[src/rtl/bram_stream_reader_if.sv]
// Valid/ready output stream carrying words read out of block RAM.
// The master drives data/valid/last; the slave returns ready.
interface bram_stream_reader_if #(
  parameter int WORDSIZE = 16
);
  logic [WORDSIZE-1:0] out_data;
  logic                out_valid;
  logic                out_last;
  logic                out_ready;

  modport master (output out_data, output out_valid, output out_last, input out_ready);
  modport slave  (input out_data, input out_valid, input out_last, output out_ready);
endinterface

[src/rtl/bram_stream_reader.sv]
// Streams a contiguous block of RAM words onto a valid/ready stream, hiding the
// RAM's one-cycle read latency behind a 2-entry output FIFO with credit-based issue.
module bram_stream_reader #(
  parameter int ADDRSIZE = 13,
  parameter int WORDSIZE = 16
) (
  input  logic                clk,
  input  logic                rst_n,
  input  logic                start,
  input  logic [ADDRSIZE-1:0] base_addr,
  input  logic [ADDRSIZE:0]   length,
  input  logic                abort,
  output logic                busy,
  output logic                done,
  output logic [ADDRSIZE-1:0] bram_addr,
  output logic                bram_we,
  input  logic [WORDSIZE-1:0] bram_rdata,
  bram_stream_reader_if.master stream
);

  typedef enum logic [1:0] {IDLE, READ, DRAIN} state_t;

  state_t              state_q, state_d;
  logic [ADDRSIZE-1:0] rd_ptr;
  logic [ADDRSIZE:0]   issue_cnt;
  logic [ADDRSIZE:0]   beat_cnt;
  logic                in_flight;
  logic [WORDSIZE-1:0] fifo_mem [2];
  logic                wr_idx;
  logic                rd_idx;
  logic [1:0]          fifo_cnt;
  logic                done_q;

  logic fifo_valid;
  logic pop;
  logic issue;
  logic last_beat;
  logic start_go;
  logic start_zero;

  assign fifo_valid = (fifo_cnt != 2'd0);
  assign pop        = fifo_valid && stream.out_ready;
  assign last_beat  = pop && (beat_cnt == (ADDRSIZE+1)'(1));
  assign start_go   = (state_q == IDLE) && start && !abort && (length != '0);
  assign start_zero = (state_q == IDLE) && start && !abort && (length == '0);

  // Credit: words held plus the one in flight, less the one leaving, must leave room.
  assign issue = (state_q == READ) && (issue_cnt != '0) &&
                 (({1'b0, fifo_cnt} + {2'b00, in_flight}) < (3'd2 + {2'b00, pop}));

  // State register
  // NOTE: sequential state is updated with non-blocking assignments so every
  // flop samples pre-edge values regardless of process evaluation order.
  always_ff @(posedge clk or negedge rst_n) begin
    if (!rst_n) state_q <= IDLE;
    else        state_q <= state_d;
  end

  // Next-state logic
  // NOTE: state_d is defaulted before the case so no path leaves it unassigned,
  // which would otherwise infer a latch.
  always_comb begin
    state_d = state_q;
    if (abort) begin
      state_d = IDLE;
    end else begin
      unique case (state_q)
        IDLE:    if (start_go) state_d = READ;
        READ:    if (issue && (issue_cnt == (ADDRSIZE+1)'(1))) state_d = DRAIN;
        DRAIN:   if (last_beat) state_d = IDLE;
        default: state_d = IDLE;
      endcase
    end
  end

  // Output logic
  always_comb begin
    busy    = (state_q != IDLE);
    bram_we = 1'b0;
  end

  // Datapath: read pointer, counters, in-flight tracking and output FIFO.
  // NOTE: the two FIFO entries are reset because the head drives out_data,
  // which must read 0 out of reset; larger memories would normally not be.
  always_ff @(posedge clk or negedge rst_n) begin
    if (!rst_n) begin
      rd_ptr      <= '0;
      issue_cnt   <= '0;
      beat_cnt    <= '0;
      in_flight   <= 1'b0;
      fifo_mem[0] <= '0;
      fifo_mem[1] <= '0;
      wr_idx      <= 1'b0;
      rd_idx      <= 1'b0;
      fifo_cnt    <= 2'd0;
      done_q      <= 1'b0;
    end else if (abort) begin
      issue_cnt <= '0;
      beat_cnt  <= '0;
      in_flight <= 1'b0;
      wr_idx    <= 1'b0;
      rd_idx    <= 1'b0;
      fifo_cnt  <= 2'd0;
      done_q    <= 1'b0;
    end else begin
      done_q <= start_zero || ((state_q == DRAIN) && last_beat);

      if (start_go) begin
        rd_ptr    <= base_addr;
        issue_cnt <= length;
        beat_cnt  <= length;
      end else begin
        if (issue) begin
          rd_ptr    <= rd_ptr + ADDRSIZE'(1);
          issue_cnt <= issue_cnt - (ADDRSIZE+1)'(1);
        end
        if (pop) beat_cnt <= beat_cnt - (ADDRSIZE+1)'(1);
      end

      in_flight <= issue;

      // The RAM's registered data is valid exactly one cycle after issue.
      if (in_flight) begin
        fifo_mem[wr_idx] <= bram_rdata;
        wr_idx           <= ~wr_idx;
      end
      if (pop) rd_idx <= ~rd_idx;

      unique case ({in_flight, pop})
        2'b10:   fifo_cnt <= fifo_cnt + 2'd1;
        2'b01:   fifo_cnt <= fifo_cnt - 2'd1;
        default: fifo_cnt <= fifo_cnt;
      endcase
    end
  end

  assign bram_addr        = rd_ptr;
  assign done             = done_q;
  assign stream.out_data  = fifo_mem[rd_idx];
  assign stream.out_valid = fifo_valid;
  assign stream.out_last  = fifo_valid && (beat_cnt == (ADDRSIZE+1)'(1));

endmodule

[src/flat_wrapper.sv]
// flat-port wrapper written by rule: the top's interface ports become plain ports
module bram_stream_reader_flat 
#(
  parameter int ADDRSIZE = 13,
  parameter int WORDSIZE = 16
)
  (clk, rst_n, start, base_addr, length, abort, busy, done, bram_addr, bram_we, bram_rdata, stream_out_data, stream_out_valid, stream_out_last, stream_out_ready);
  bram_stream_reader_if #(.WORDSIZE(WORDSIZE)) stream_i ();
  input  logic clk;
  input  logic rst_n;
  input  logic start;
  input  logic [ADDRSIZE-1:0] base_addr;
  input  logic [ADDRSIZE:0] length;
  input  logic abort;
  output logic busy;
  output logic done;
  output logic [ADDRSIZE-1:0] bram_addr;
  output logic bram_we;
  input  logic [WORDSIZE-1:0] bram_rdata;
  output wire logic [$bits(stream_i.out_data)-1:0] stream_out_data;
  output wire logic [$bits(stream_i.out_valid)-1:0] stream_out_valid;
  output wire logic [$bits(stream_i.out_last)-1:0] stream_out_last;
  input wire logic [$bits(stream_i.out_ready)-1:0] stream_out_ready;
  assign stream_out_data = stream_i.out_data;
  assign stream_out_valid = stream_i.out_valid;
  assign stream_out_last = stream_i.out_last;
  assign stream_i.out_ready = stream_out_ready;
  bram_stream_reader #(.ADDRSIZE(ADDRSIZE), .WORDSIZE(WORDSIZE)) u_core (.clk(clk), .rst_n(rst_n), .start(start), .base_addr(base_addr), .length(length), .abort(abort), .busy(busy), .done(done), .bram_addr(bram_addr), .bram_we(bram_we), .bram_rdata(bram_rdata), .stream(stream_i));
endmodule
[config.mk]
export PLATFORM = ihp-sg13g2
export DESIGN_NAME = bram_stream_reader_flat
export DESIGN_NICKNAME = d
export VERILOG_FILES = /design/src/rtl/bram_stream_reader_if.sv /design/src/rtl/bram_stream_reader.sv /design/src/flat_wrapper.sv
export SDC_FILE = /design/constraint.sdc
export NUM_CORES = 1
export LEC_CHECK = 0
export BUFFER_PORTS_ARGS = -buffer_cell sg13g2_buf_2
export CORE_MARGIN = 25
export CORE_UTILIZATION = 50
export CTS_CLUSTER_SIZE = 7
export DETAILED_ROUTE_END_ITERATION = 6
export PLACE_DENSITY = 0.74
export SYNTH_ARGS = -nofsm -noshare
export SYNTH_HDL_FRONTEND = slang
export SYNTH_SLANG_ARGS = --single-unit
[constraint.sdc]
create_clock -name clk -period 1.3 [get_ports clk]
set_input_delay 0 -clock clk [delete_from_list [all_inputs] [get_ports clk]]
set_output_delay 0 -clock clk [all_outputs]
set_load 0.005 [all_outputs]
==> Yosys cells after proc, flatten, opt, wreduce, memory -nomap -nowiden <==
Index checks and enable logic that the tools add are counted.
{ "totals": {"reg_bits": 81, "input_bits": 48, "out_inout_bits": 34, "word_cells": 92} }
{ "op_classes": {"add_sub_neg": 7, "n_lt_le_gt_ge": 4, "eq_ne": 9, "mux": 27, "bitwise_logic": 5, "reduce_logical": 29} }
{ "op_table": {"columns": ["op", "n"], "rows": [
  ["$mux 14", 6],
  ["$mux 16", 4],
  ["$bwmux 32", 1],
  ["$eq 14x1->1 const B", 2],
  ["$reduce_bool 14->1", 2],
  ["$sub 14x1->14 const B", 2],
  ["$mux 13", 2],
  ["$demux 16 s1", 1],
  ["$logic_not 14->1", 1],
  ["$add 13x1->13 const B", 1],
  ["$logic_and 1x1->1", 12],
  ["$mux 2", 5],
  ["$reduce_bool 2->1", 5],
  ["$reduce_bool 3->1", 3],
  ["$mux 1", 6],
  ["$ne 3x2->1 const B", 2],
  ["$pmux 2 s3", 1],
  ["$eq 2x1->1 const B", 2],
  ["$eq 2x2->1 const B", 2],
  ["$ge 2x2->1 const B", 2],
  ["$not 1->2", 2],
  ["$pmux 2 s2", 1],
  ["$reduce_and 2->1", 2],
  ["$add 2x1->3", 1],
  ["11 further kinds", 13]
]} }

==> Depth between registers and ports, before layout <==
Gate-level depths: netlist (run 1).
{ "logic_depth": {"word_depth": 9, "mapped_depth": 9, "ltp_nobuf": 6} }

==> Least setup slack after synthesis (run 1) <==
OpenSTA, ideal clock, no wires.
{ "synth_path": {"kind": "register to register", "start": "register u_core.issue_cnt[0]", "end": "register u_core.rd_ptr[5], in the netlist u_core.bram_addr[5]", "setup_ns": 0.127, "arrival_time_ns": 1.050, "t_required_ns": 1.173, "path_slack_ns": 0.122, "path_stages_with_launch": 10, "n_path_buf": 3, "synth_period_minus_slack_ns": 1.178, "cell_sequence": "dfrbpq_1 > buf_1 > nor4_1 > and2_1 > a221oi_1 > buf_4 > buf_4 > nand3_1 > xor2_1 > o21ai_1"} }
{ "synth_via": {"elab_chain_len": 5} }
{ "synth_rtl": {"columns": ["element", "line", "rtl"], "rows": [
  ["start: declaration", "bram_stream_reader.sv:25", "logic [ADDRSIZE:0] issue_cnt;"],
  ["start signal: assignment", "bram_stream_reader.sv:110", "issue_cnt <= length;"],
  ["start signal: assignment", "bram_stream_reader.sv:115", "issue_cnt <= issue_cnt - (ADDRSIZE+1)'(1);"],
  ["$reduce_bool 14->1", "bram_stream_reader.sv:48", "assign issue = (state_q == READ) && (issue_cnt != '0) &&"],
  ["$logic_and 1x1->1 (2 in series)", "bram_stream_reader.sv:48", null],
  ["$reduce_bool 2->1 (no line)", null, null],
  ["$reduce_and 2->1 (no line)", null, null],
  ["end signal: assignment", "bram_stream_reader.sv:109", "rd_ptr <= base_addr;"],
  ["end signal: assignment", "bram_stream_reader.sv:114", "rd_ptr <= rd_ptr + ADDRSIZE'(1);"],
  ["end: declaration", "bram_stream_reader.sv:24", "logic [ADDRSIZE-1:0] rd_ptr;"]
]} }
Every way passes these cells.
A chain may end at the register's enable or synchronous reset.

==> Worst setup path in the final report (run 1) <==
{ "layout_path": {"start": "register u_core.fifo_cnt[0]", "end": "register u_core.rd_ptr[5], in the netlist u_core.bram_addr[5]"} }
{ "layout_via": {"elab_chain_len": 7, "elab_cells_between_ends": 8, "classes_between": "add/sub: 2; order compare: 1; reduce/logical: 5"} }
{ "layout_rtl": {"columns": ["element", "line", "rtl"], "rows": [
  ["start: declaration", "bram_stream_reader.sv:31", "logic [1:0] fifo_cnt;"],
  ["start signal: assignment", "bram_stream_reader.sv:130", "2'b10: fifo_cnt <= fifo_cnt + 2'd1;"],
  ["start signal: assignment", "bram_stream_reader.sv:131", "2'b01: fifo_cnt <= fifo_cnt - 2'd1;"],
  ["start signal: assignment", "bram_stream_reader.sv:132", "default: fifo_cnt <= fifo_cnt;"],
  ["$reduce_bool 2->1", "bram_stream_reader.sv:41", "assign fifo_valid = (fifo_cnt != 2'd0);"],
  ["$logic_and 1x1->1", "bram_stream_reader.sv:42", "assign pop = fifo_valid && stream.out_ready;"],
  ["$add 2x1->3", "bram_stream_reader.sv:49", "(({1'b0, fifo_cnt} + {2'b00, in_flight}) < (3'd2 + {2'b00, pop}));"],
  ["$lt 3x3->1 (*)", "bram_stream_reader.sv:49", null],
  ["$logic_and 1x1->1 (*)", "bram_stream_reader.sv:48", null],
  ["$reduce_bool 2->1 (no line) (*)", null, null],
  ["$reduce_and 2->1 (no line) (*)", null, null]
]} }
Every way passes the cells marked *; elsewhere a longest branch is shown, timed or not.

==> results.sh, run 1 <==
export IMPL_rsz0062_at_grt="true"
export IMPL_numPortBuffers=80
export IMPL_initial_core_util=0.519
export IMPL_cts_tree="built"
export IMPL_clkSinkCount=81
export IMPL_place_inst=567
export IMPL_post_synth_instance_area_um2=7800
export IMPL_initialDrtViolationCount=217
export IMPL_ant_nets=0
export IMPL_fp_dieH_um=175
export IMPL_clk_latency_ns=0.33
export IMPL_finalSetupViolations=0
export IMPL_min_period_ns=1.28
export IMPL_drv_fanout=1
export IMPL_hold_viol=0
export IMPL_grt_pass1_wl_um=26500
export IMPL_syn_nets=483
export IMPL_grt_start_max_net_pins=17
export IMPL_clk_pin_slew_ns=0.03
export IMPL_cts_root_buffer="buf_4"
export IMPL_synth_avg_cell_area_um2=17.9
export IMPL_powerDensity_nw_per_um2=795
export IMPL_tns_ns=0
export IMPL_clockBufferDepth=2
export IMPL_design_area_um2=10400
export IMPL_synth_distinct_cells=33
export IMPL_place_gp_congestion=0.538
export IMPL_relSlewSlack=0.894
export IMPL_stdcell_count=661
export IMPL_finalCritPeriodShare=0.981
export IMPL_diodes=0
export IMPL_numCtsBuffers=17
export IMPL_fin_nets=696
export IMPL_detailed_place_hpwl_um=13100
export IMPL_h_tree_depth=4
export IMPL_critical_path_class="flop to flop"
export IMPL_area_growth_pct=33.6
export IMPL_antenna_found_initial=0
export IMPL_max_freq_mhz=784
export IMPL_synth_top_cell_by_area="dfrbpq_1"
export IMPL_coreArea_um2=15000
export IMPL_rows=32
export IMPL_metal3RoutedLength_um=7620
export IMPL_drt_total_wl_um=17200
export IMPL_synthTopCellsByCount="dfrbpq_1, mux2_1, nand2_1, o21ai_1, a21oi_1"
export IMPL_start_kind="flop"
export IMPL_failed_checks="fanout limit"
export IMPL_critPathArrivalTime_ns=1.48
export IMPL_drc=0
export IMPL_synthCells=435
export IMPL_n_tap_cell=0
export IMPL_path_max_fanout=8
export IMPL_synth_main_ff_cell="dfrbpq_1"
export IMPL_die_area_um2=30600
export IMPL_synth_seq_cells=81
export IMPL_die_w_um=175
export IMPL_wl_metal2_um=8920
export IMPL_worstMarginPinSlew_ns=0.266
export IMPL_vias=3919
export IMPL_dr_pass1_iters=4
export IMPL_viasPerCell=5.93
export IMPL_route_metal4_wl_um=693
export IMPL_crit_required_ns=1.51
export IMPL_yosysWarnings=1
export IMPL_ys_seq_area_frac=0.509
export IMPL_yosysMostFrequentCell="dfrbpq_1"
export IMPL_routedWlPerCell_um=26.1
export IMPL_hp_class="input port to flop"
export IMPL_globalRouteTotalUtil=0.0746
export IMPL_drv_slew=0
export IMPL_cp_end_kind="flop"
export IMPL_io_pin_count=82
export IMPL_grt_pass1_vias=4046
export IMPL_skew_ns=0.00399
export IMPL_drv_cap=0
export IMPL_outcome="complete, but fails checks"
export IMPL_synth_top_area_share=0.509
export IMPL_detailed_place_area_um2=8950
export IMPL_p_leak_nw=370
export IMPL_peakVddDrop_uv=15600
export IMPL_grt_overflow_total=0
export IMPL_ys_top_cells_by_area="dfrbpq_1, mux2_1, o21ai_1, a21oi_1, nand2_1"
export IMPL_drive_gt1_frac=0.224
==> critical path, stage by stage (launching register included) <==
cell	delay [ns]
dfrbpq_2	0.20
nor2b_2	0.09
or2_1	0.11
a221oi_1	0.13
buf_2	0.13
buf_2	0.09
buf_8	0.08
nand3_1	0.10
xor2_1	0.13
o21ai_1	0.09
==> report_power, final <==
group	total, mW	switching (mW)	internal [mW]
Sequential	4.64	0.296	4.34
Clock	1.64	0.676	0.962
Combinational	2.00	0.877	1.13
Total	8.28	1.85	6.43
==> metrics by stage <==
stage | setup WS, ns | total power, mW | utilization | hold slack (ns)
2_1_floorplan | 0.122 | 5.69 | - | 0.0956
4_1_cts | 0.00700 | 8.23 | 0.679 | 0.0923
6_report | 0.0247 | 8.28 | 0.693 | 0.162
5_1_grt | -0.0652 | 8.67 | 0.693 | 0.186
3_3_place_gp | -0.0424 | 6.38 | 0.595 | 0.164
3_5_place_dp | -0.0743 | 6.47 | 0.595 | 0.167
==> repair_timing <==
item                                   4_1_cts  5_1_grt
endpoints found under the hold margin       82        0
resized for setup                            2       26
hold buffers                                47        0
setup buffers                                0       16
pin swaps                                    0       17
setup endpoints to repair                    9       33
==> layout make-up <==
cell class | instances | area (um^2)
sequential | 81 | 3980
clock inverter | 15 | 81.6
tie | 1 | 7.26
timing repair buffer | 221 | 2280
clock buffer | 17 | 392
multi-input combinational | 316 | 3620
inverter | 10 | 54.4
fill | 687 | 4620
==> cell usage in the layout, fill, tap and decap left out, types with 5 or more instances in the layout <==
cell type,instances
inv_1,25
nor2b_1,7
a22oi_1,8
xor2_1,7
nand3_1,16
a21o_1,5
nor3_2,6
nor3_1,7
nand2b_1,10
o21ai_1,38
xnor2_1,9
mux2_1,48
nand4_1,7
dfrbpq_1,75
buf_8,19
and2_1,9
dlygate4sd3_1,47
nor2_1,15
dfrbpq_2,6
nor4_2,7
or3_1,5
buf_4,6
and4_1,5
or2_1,6
nand2_1,39
a21oi_1,33
nand3b_1,6
buf_2,93
buf_1,73
==> cells by family (layout without fill, tap and decap cells) <==
logic type / Yosys count / after routing / synth area share
simple gates: 162 / 162 / 0.201
flops: 81 / 81 / 0.509
other cells: 1 / 1 / 0.000930
mux: 48 / 48 / 0.112
compound gates: 90 / 90 / 0.112
buf+inv: 37 / 263 / 0.0358
xor+xnor: 16 / 16 / 0.0298
==> state kept, by name (all words and copies together) (netlist names), 2 cells and up <==
register and count:
u_core.beat_cnt 14, u_core.bram_addr 13, u_core.fifo_cnt 2, u_core.fifo_mem 32
u_core.issue_cnt 14, u_core.state_q 2
==> path summary, 6_finish.rpt <==
kind,slack (ns),endpoint,cells past startpoint,from
worst max-delay path,0.02,u_core.bram_addr[5]$_DFFE_PN0P_,9,u_core.fifo_cnt[0]$_DFFE_PN0P_
max in group asynchronous,0.57,u_core.fifo_mem[31]$_DFFE_PN0P_,4,rst_n
worst min register to register,0.30,u_core.beat_cnt[13]$_DFFE_PN0P_,2,u_core.beat_cnt[13]$_DFFE_PN0P_
worst max register to register,0.02,u_core.bram_addr[5]$_DFFE_PN0P_,9,u_core.fifo_cnt[0]$_DFFE_PN0P_
worst min-delay path,0.16,u_core.done$_DFF_PN0_,8,length[10]
min in group asynchronous,0.28,u_core.bram_addr[0]$_DFFE_PN0P_,2,rst_n
==> per-layer routing <==
layer / part of all wire / track usage / up-vias
Metal4: 0.040 / 0.00333 / 0
Metal5: 0 / 0 / -
Metal1: - / - / 2043
Metal3: 0.44 / 0.117 / 107
Metal2: 0.52 / 0.187 / 1769
(Power assumes the default switching activity.)
==> inputs of run 2 (changes only) <==
Settings changed: ABC_AREA set to 1, CORE_ASPECT_RATIO set to 1.25, PLACE_DENSITY 0.74 to 0.73.
==> run 2 against run 1 <==
The flow still finishes with violations (fanout limit). First-iteration DRC count up 43%. Fmax up 1.0%. Setup slack better by 0.013 ns. Final cell count up 16%. Sequential share of layout area down 1.9 points. Utilization up 0.26 points. Non-clock buffer count unchanged. Critical path type unchanged. Critical endpoint is now u_core.bram_addr[2]$_DFFE_PN0P_. Highest routed layer unchanged.
==> results.sh, run 2 <==
export IMPL_outcome="complete, but fails checks"
export IMPL_failed_checks="fanout limit"
export IMPL_clkSinkCount=81
export IMPL_synthTopCellsByCount="nand2_1, dfrbpq_1, o21ai_1, inv_1, nor2_1"
export IMPL_n_fill_cell=730
export IMPL_power_share_clock=0.280
export IMPL_syn_nets=589
export IMPL_hold_viol=0
export IMPL_numPortBuffers=80
export IMPL_vias=4554
export IMPL_drv_fanout=1
export IMPL_powerDensity_nw_per_um2=879
export IMPL_yosysMostFrequentCell="nand2_1"
export IMPL_diodes=0
export IMPL_drc=0
export IMPL_finalSetupViolations=0
export IMPL_die_area_um2=31300
export IMPL_grt_overflow_total=0
export IMPL_final_common_cell="buf_2"
export IMPL_critical_path_class="flop to flop"
export IMPL_fp_dieH_um=192
export IMPL_pwr_share_comb=0.232
export IMPL_synth_top_cell_by_area="dfrbpq_1"
export IMPL_p_seq_frac=0.488
export IMPL_netSwitchingFraction=0.240
export IMPL_holdWs_ns=0.0162
export IMPL_initialDrtViolationCount=310
export IMPL_n_tap_cell=0
export IMPL_synth_avg_cell_area_um2=14.8
export IMPL_relSlewSlack=0.901
export IMPL_io_pin_count=82
export IMPL_ys_seq_area_frac=0.494
export IMPL_worstMarginPinSlew_ns=0.249
export IMPL_initial_core_util=0.509
export IMPL_grt_pass1_wl_um=28500
export IMPL_rows=37
export IMPL_p_leak_nw=389
export IMPL_synth_seq_cells=81
export IMPL_routedWlPerCell_um=23.7
export IMPL_numCtsBuffers=17
export IMPL_drv_slew=0
export IMPL_tns_ns=0
export IMPL_detailed_place_hpwl_um=13800
export IMPL_peakVddDrop_uv=12300
export IMPL_fin_nets=805
export IMPL_viasPerCell=5.91
export IMPL_clk_latency_ns=0.29
export IMPL_hp_class="input port to flop"
export IMPL_clockBufferDepth=2
export IMPL_dr_pass1_iters=5
export IMPL_start_kind="flop"
export IMPL_min_period_ns=1.26
export IMPL_drive_gt1_frac=0.222
export IMPL_grt_start_max_net_pins=17
export IMPL_max_freq_mhz=792
export IMPL_rsz0062_at_grt="true"
export IMPL_synth_top_area_share=0.494
export IMPL_die_w_um=163
export IMPL_h_tree_depth=4
export IMPL_drv_cap=0
export IMPL_place_gp_congestion=0.538
export IMPL_ys_top_cells_by_area="dfrbpq_1, o21ai_1, nand2_1, inv_1, mux2_1"
export IMPL_critPathArrivalTime_ns=1.43
export IMPL_p_int_mw=7.33
export IMPL_drt_total_wl_um=18300
export IMPL_cts_tree="built"
export IMPL_cts_root_buffer="buf_8"
export IMPL_coreArea_um2=15800
export IMPL_finalCritPeriodShare=0.971
export IMPL_p_switching_mw=2.31
export IMPL_synthCells=541
export IMPL_globalRouteTotalUtil=0.0796
export IMPL_synth_main_ff_cell="dfrbpq_1"
export IMPL_antenna_found_initial=0
export IMPL_top_register="u_core.fifo_mem"
export IMPL_yosysWarnings=1
export IMPL_synth_distinct_cells=29
export IMPL_largestRegisters="u_core.fifo_mem: 32 flops, u_core.beat_cnt: 14 flops, u_core.issue_cnt: 14 flops"
export IMPL_area_growth_pct=36.7
export IMPL_post_synth_instance_area_um2=8030
export IMPL_clk_pin_slew_ns=0.03
export IMPL_grt_pass1_vias=4557
export IMPL_final_cell_mix="buf_2, inv_1, o21ai_1, buf_1, dfrbpq_1"
export IMPL_largest_reg_flops=32
export IMPL_crit_required_ns=1.47
export IMPL_ant_nets=0
export IMPL_cp_end_kind="flop"
export IMPL_path_max_fanout=3
export IMPL_skew_ns=0.00516
-- run 2: cell types whose count changed in the layout (fill, tap and decap cells not counted), sizes merged, moves of 12 or more --
cell / previous run / this run
mux2: 48 / 18
inv: 25 / 88
nor2: 16 / 48
o21ai: 38 / 77
nand2: 43 / 84
nand3: 16 / 28
-- run 2: routing by layer --
metal | vias to the layer above | GRT usage | wire length, um
Metal1 | 2309 | - | -
Metal4 | 0 | 0.00116 | 939
Metal5 | - | 0 | 0
Metal2 | 2074 | 0.216 | 10000
Metal3 | 171 | 0.113 | 7320
-- run 2: worst max-delay path, cell delays in order, from the launching register on --
cell	delay, ns
dfrbpq_2	0.19
nor2_2	0.07
nand3_1	0.12
nor2_2	0.10
nand3_1	0.11
nand2_2	0.06
nor2_2	0.04
nor2_2	0.12
buf_2	0.12
buf_2	0.08
a21o_1	0.07
o21ai_1	0.06
-- run 2: area by class of cell --
type,count,area [um^2],area share
inverter,73,425,0.0387
timing repair buffer,221,2220,0.202
multi-input combinational,362,3510,0.320
clock buffer,17,749,0.0683
clock inverter,15,81.6,0.00744
sequential,81,3980,0.363
tie,1,7.26,0.000661
-- run 2: path summary, 6_finish.rpt --
path,startpoint,end,depth (start not counted),slack (ns)
max,u_core.issue_cnt[0]$_DFFE_PN0P_,u_core.bram_addr[2]$_DFFE_PN0P_,11,0.04
min,length[3],u_core.beat_cnt[3]$_DFFE_PN0P_,4,0.02
max reg2reg,u_core.issue_cnt[0]$_DFFE_PN0P_,u_core.bram_addr[2]$_DFFE_PN0P_,11,0.04
min reg2reg,u_core.fifo_mem[5]$_DFFE_PN0P_,u_core.fifo_mem[5]$_DFFE_PN0P_,2,0.29
max in group asynchronous,rst_n,u_core.beat_cnt[1]$_DFFE_PN0P_,4,0.53
min in group asynchronous,rst_n,u_core.bram_addr[9]$_DFFE_PN0P_,2,0.31
-- run 2: power groups by stage --
stage	clock, mW	sequential, mW	combinational [mW]
after floorplan	0	4.63	1.24
after global placement	0	4.68	1.97
after detailed placement	0	4.71	2.03
after CTS	2.74	4.68	2.14
after global routing	2.85	4.77	2.50
final	2.70	4.70	2.24
-- run 2: timing repair --
item | in CTS | in global routing
endpoints found under the setup margin | 5 | 43
hold endpoints to repair | 63 | 0
hold buffers | 39 | 0
resized for setup | 4 | 40
pin swaps | 3 | 19
setup buffers | 3 | 13
-- run 2: per-stage QoR --
stage,worst slack (ns),area [um^2],cells,util,power [mW]
after floorplan,0.00480,8030,541,-,5.87
after global placement,-0.202,9220,684,0.585,6.65
after detailed placement,-0.197,9220,684,0.585,6.74
after CTS,0.00168,10700,758,0.681,9.56
after global routing,-0.0693,11000,770,0.696,10.1
final,0.0378,11000,770,0.696,9.64
-- run 2: kinds of logic after synthesis --
group | after synthesis | share of synthesized area
compound gates | 127 | 0.150
xor+xnor | 14 | 0.0253
buf+inv | 97 | 0.0814
flops | 81 | 0.494
mux | 18 | 0.0409
other cells | 1 | 0.000904
simple gates | 203 | 0.207
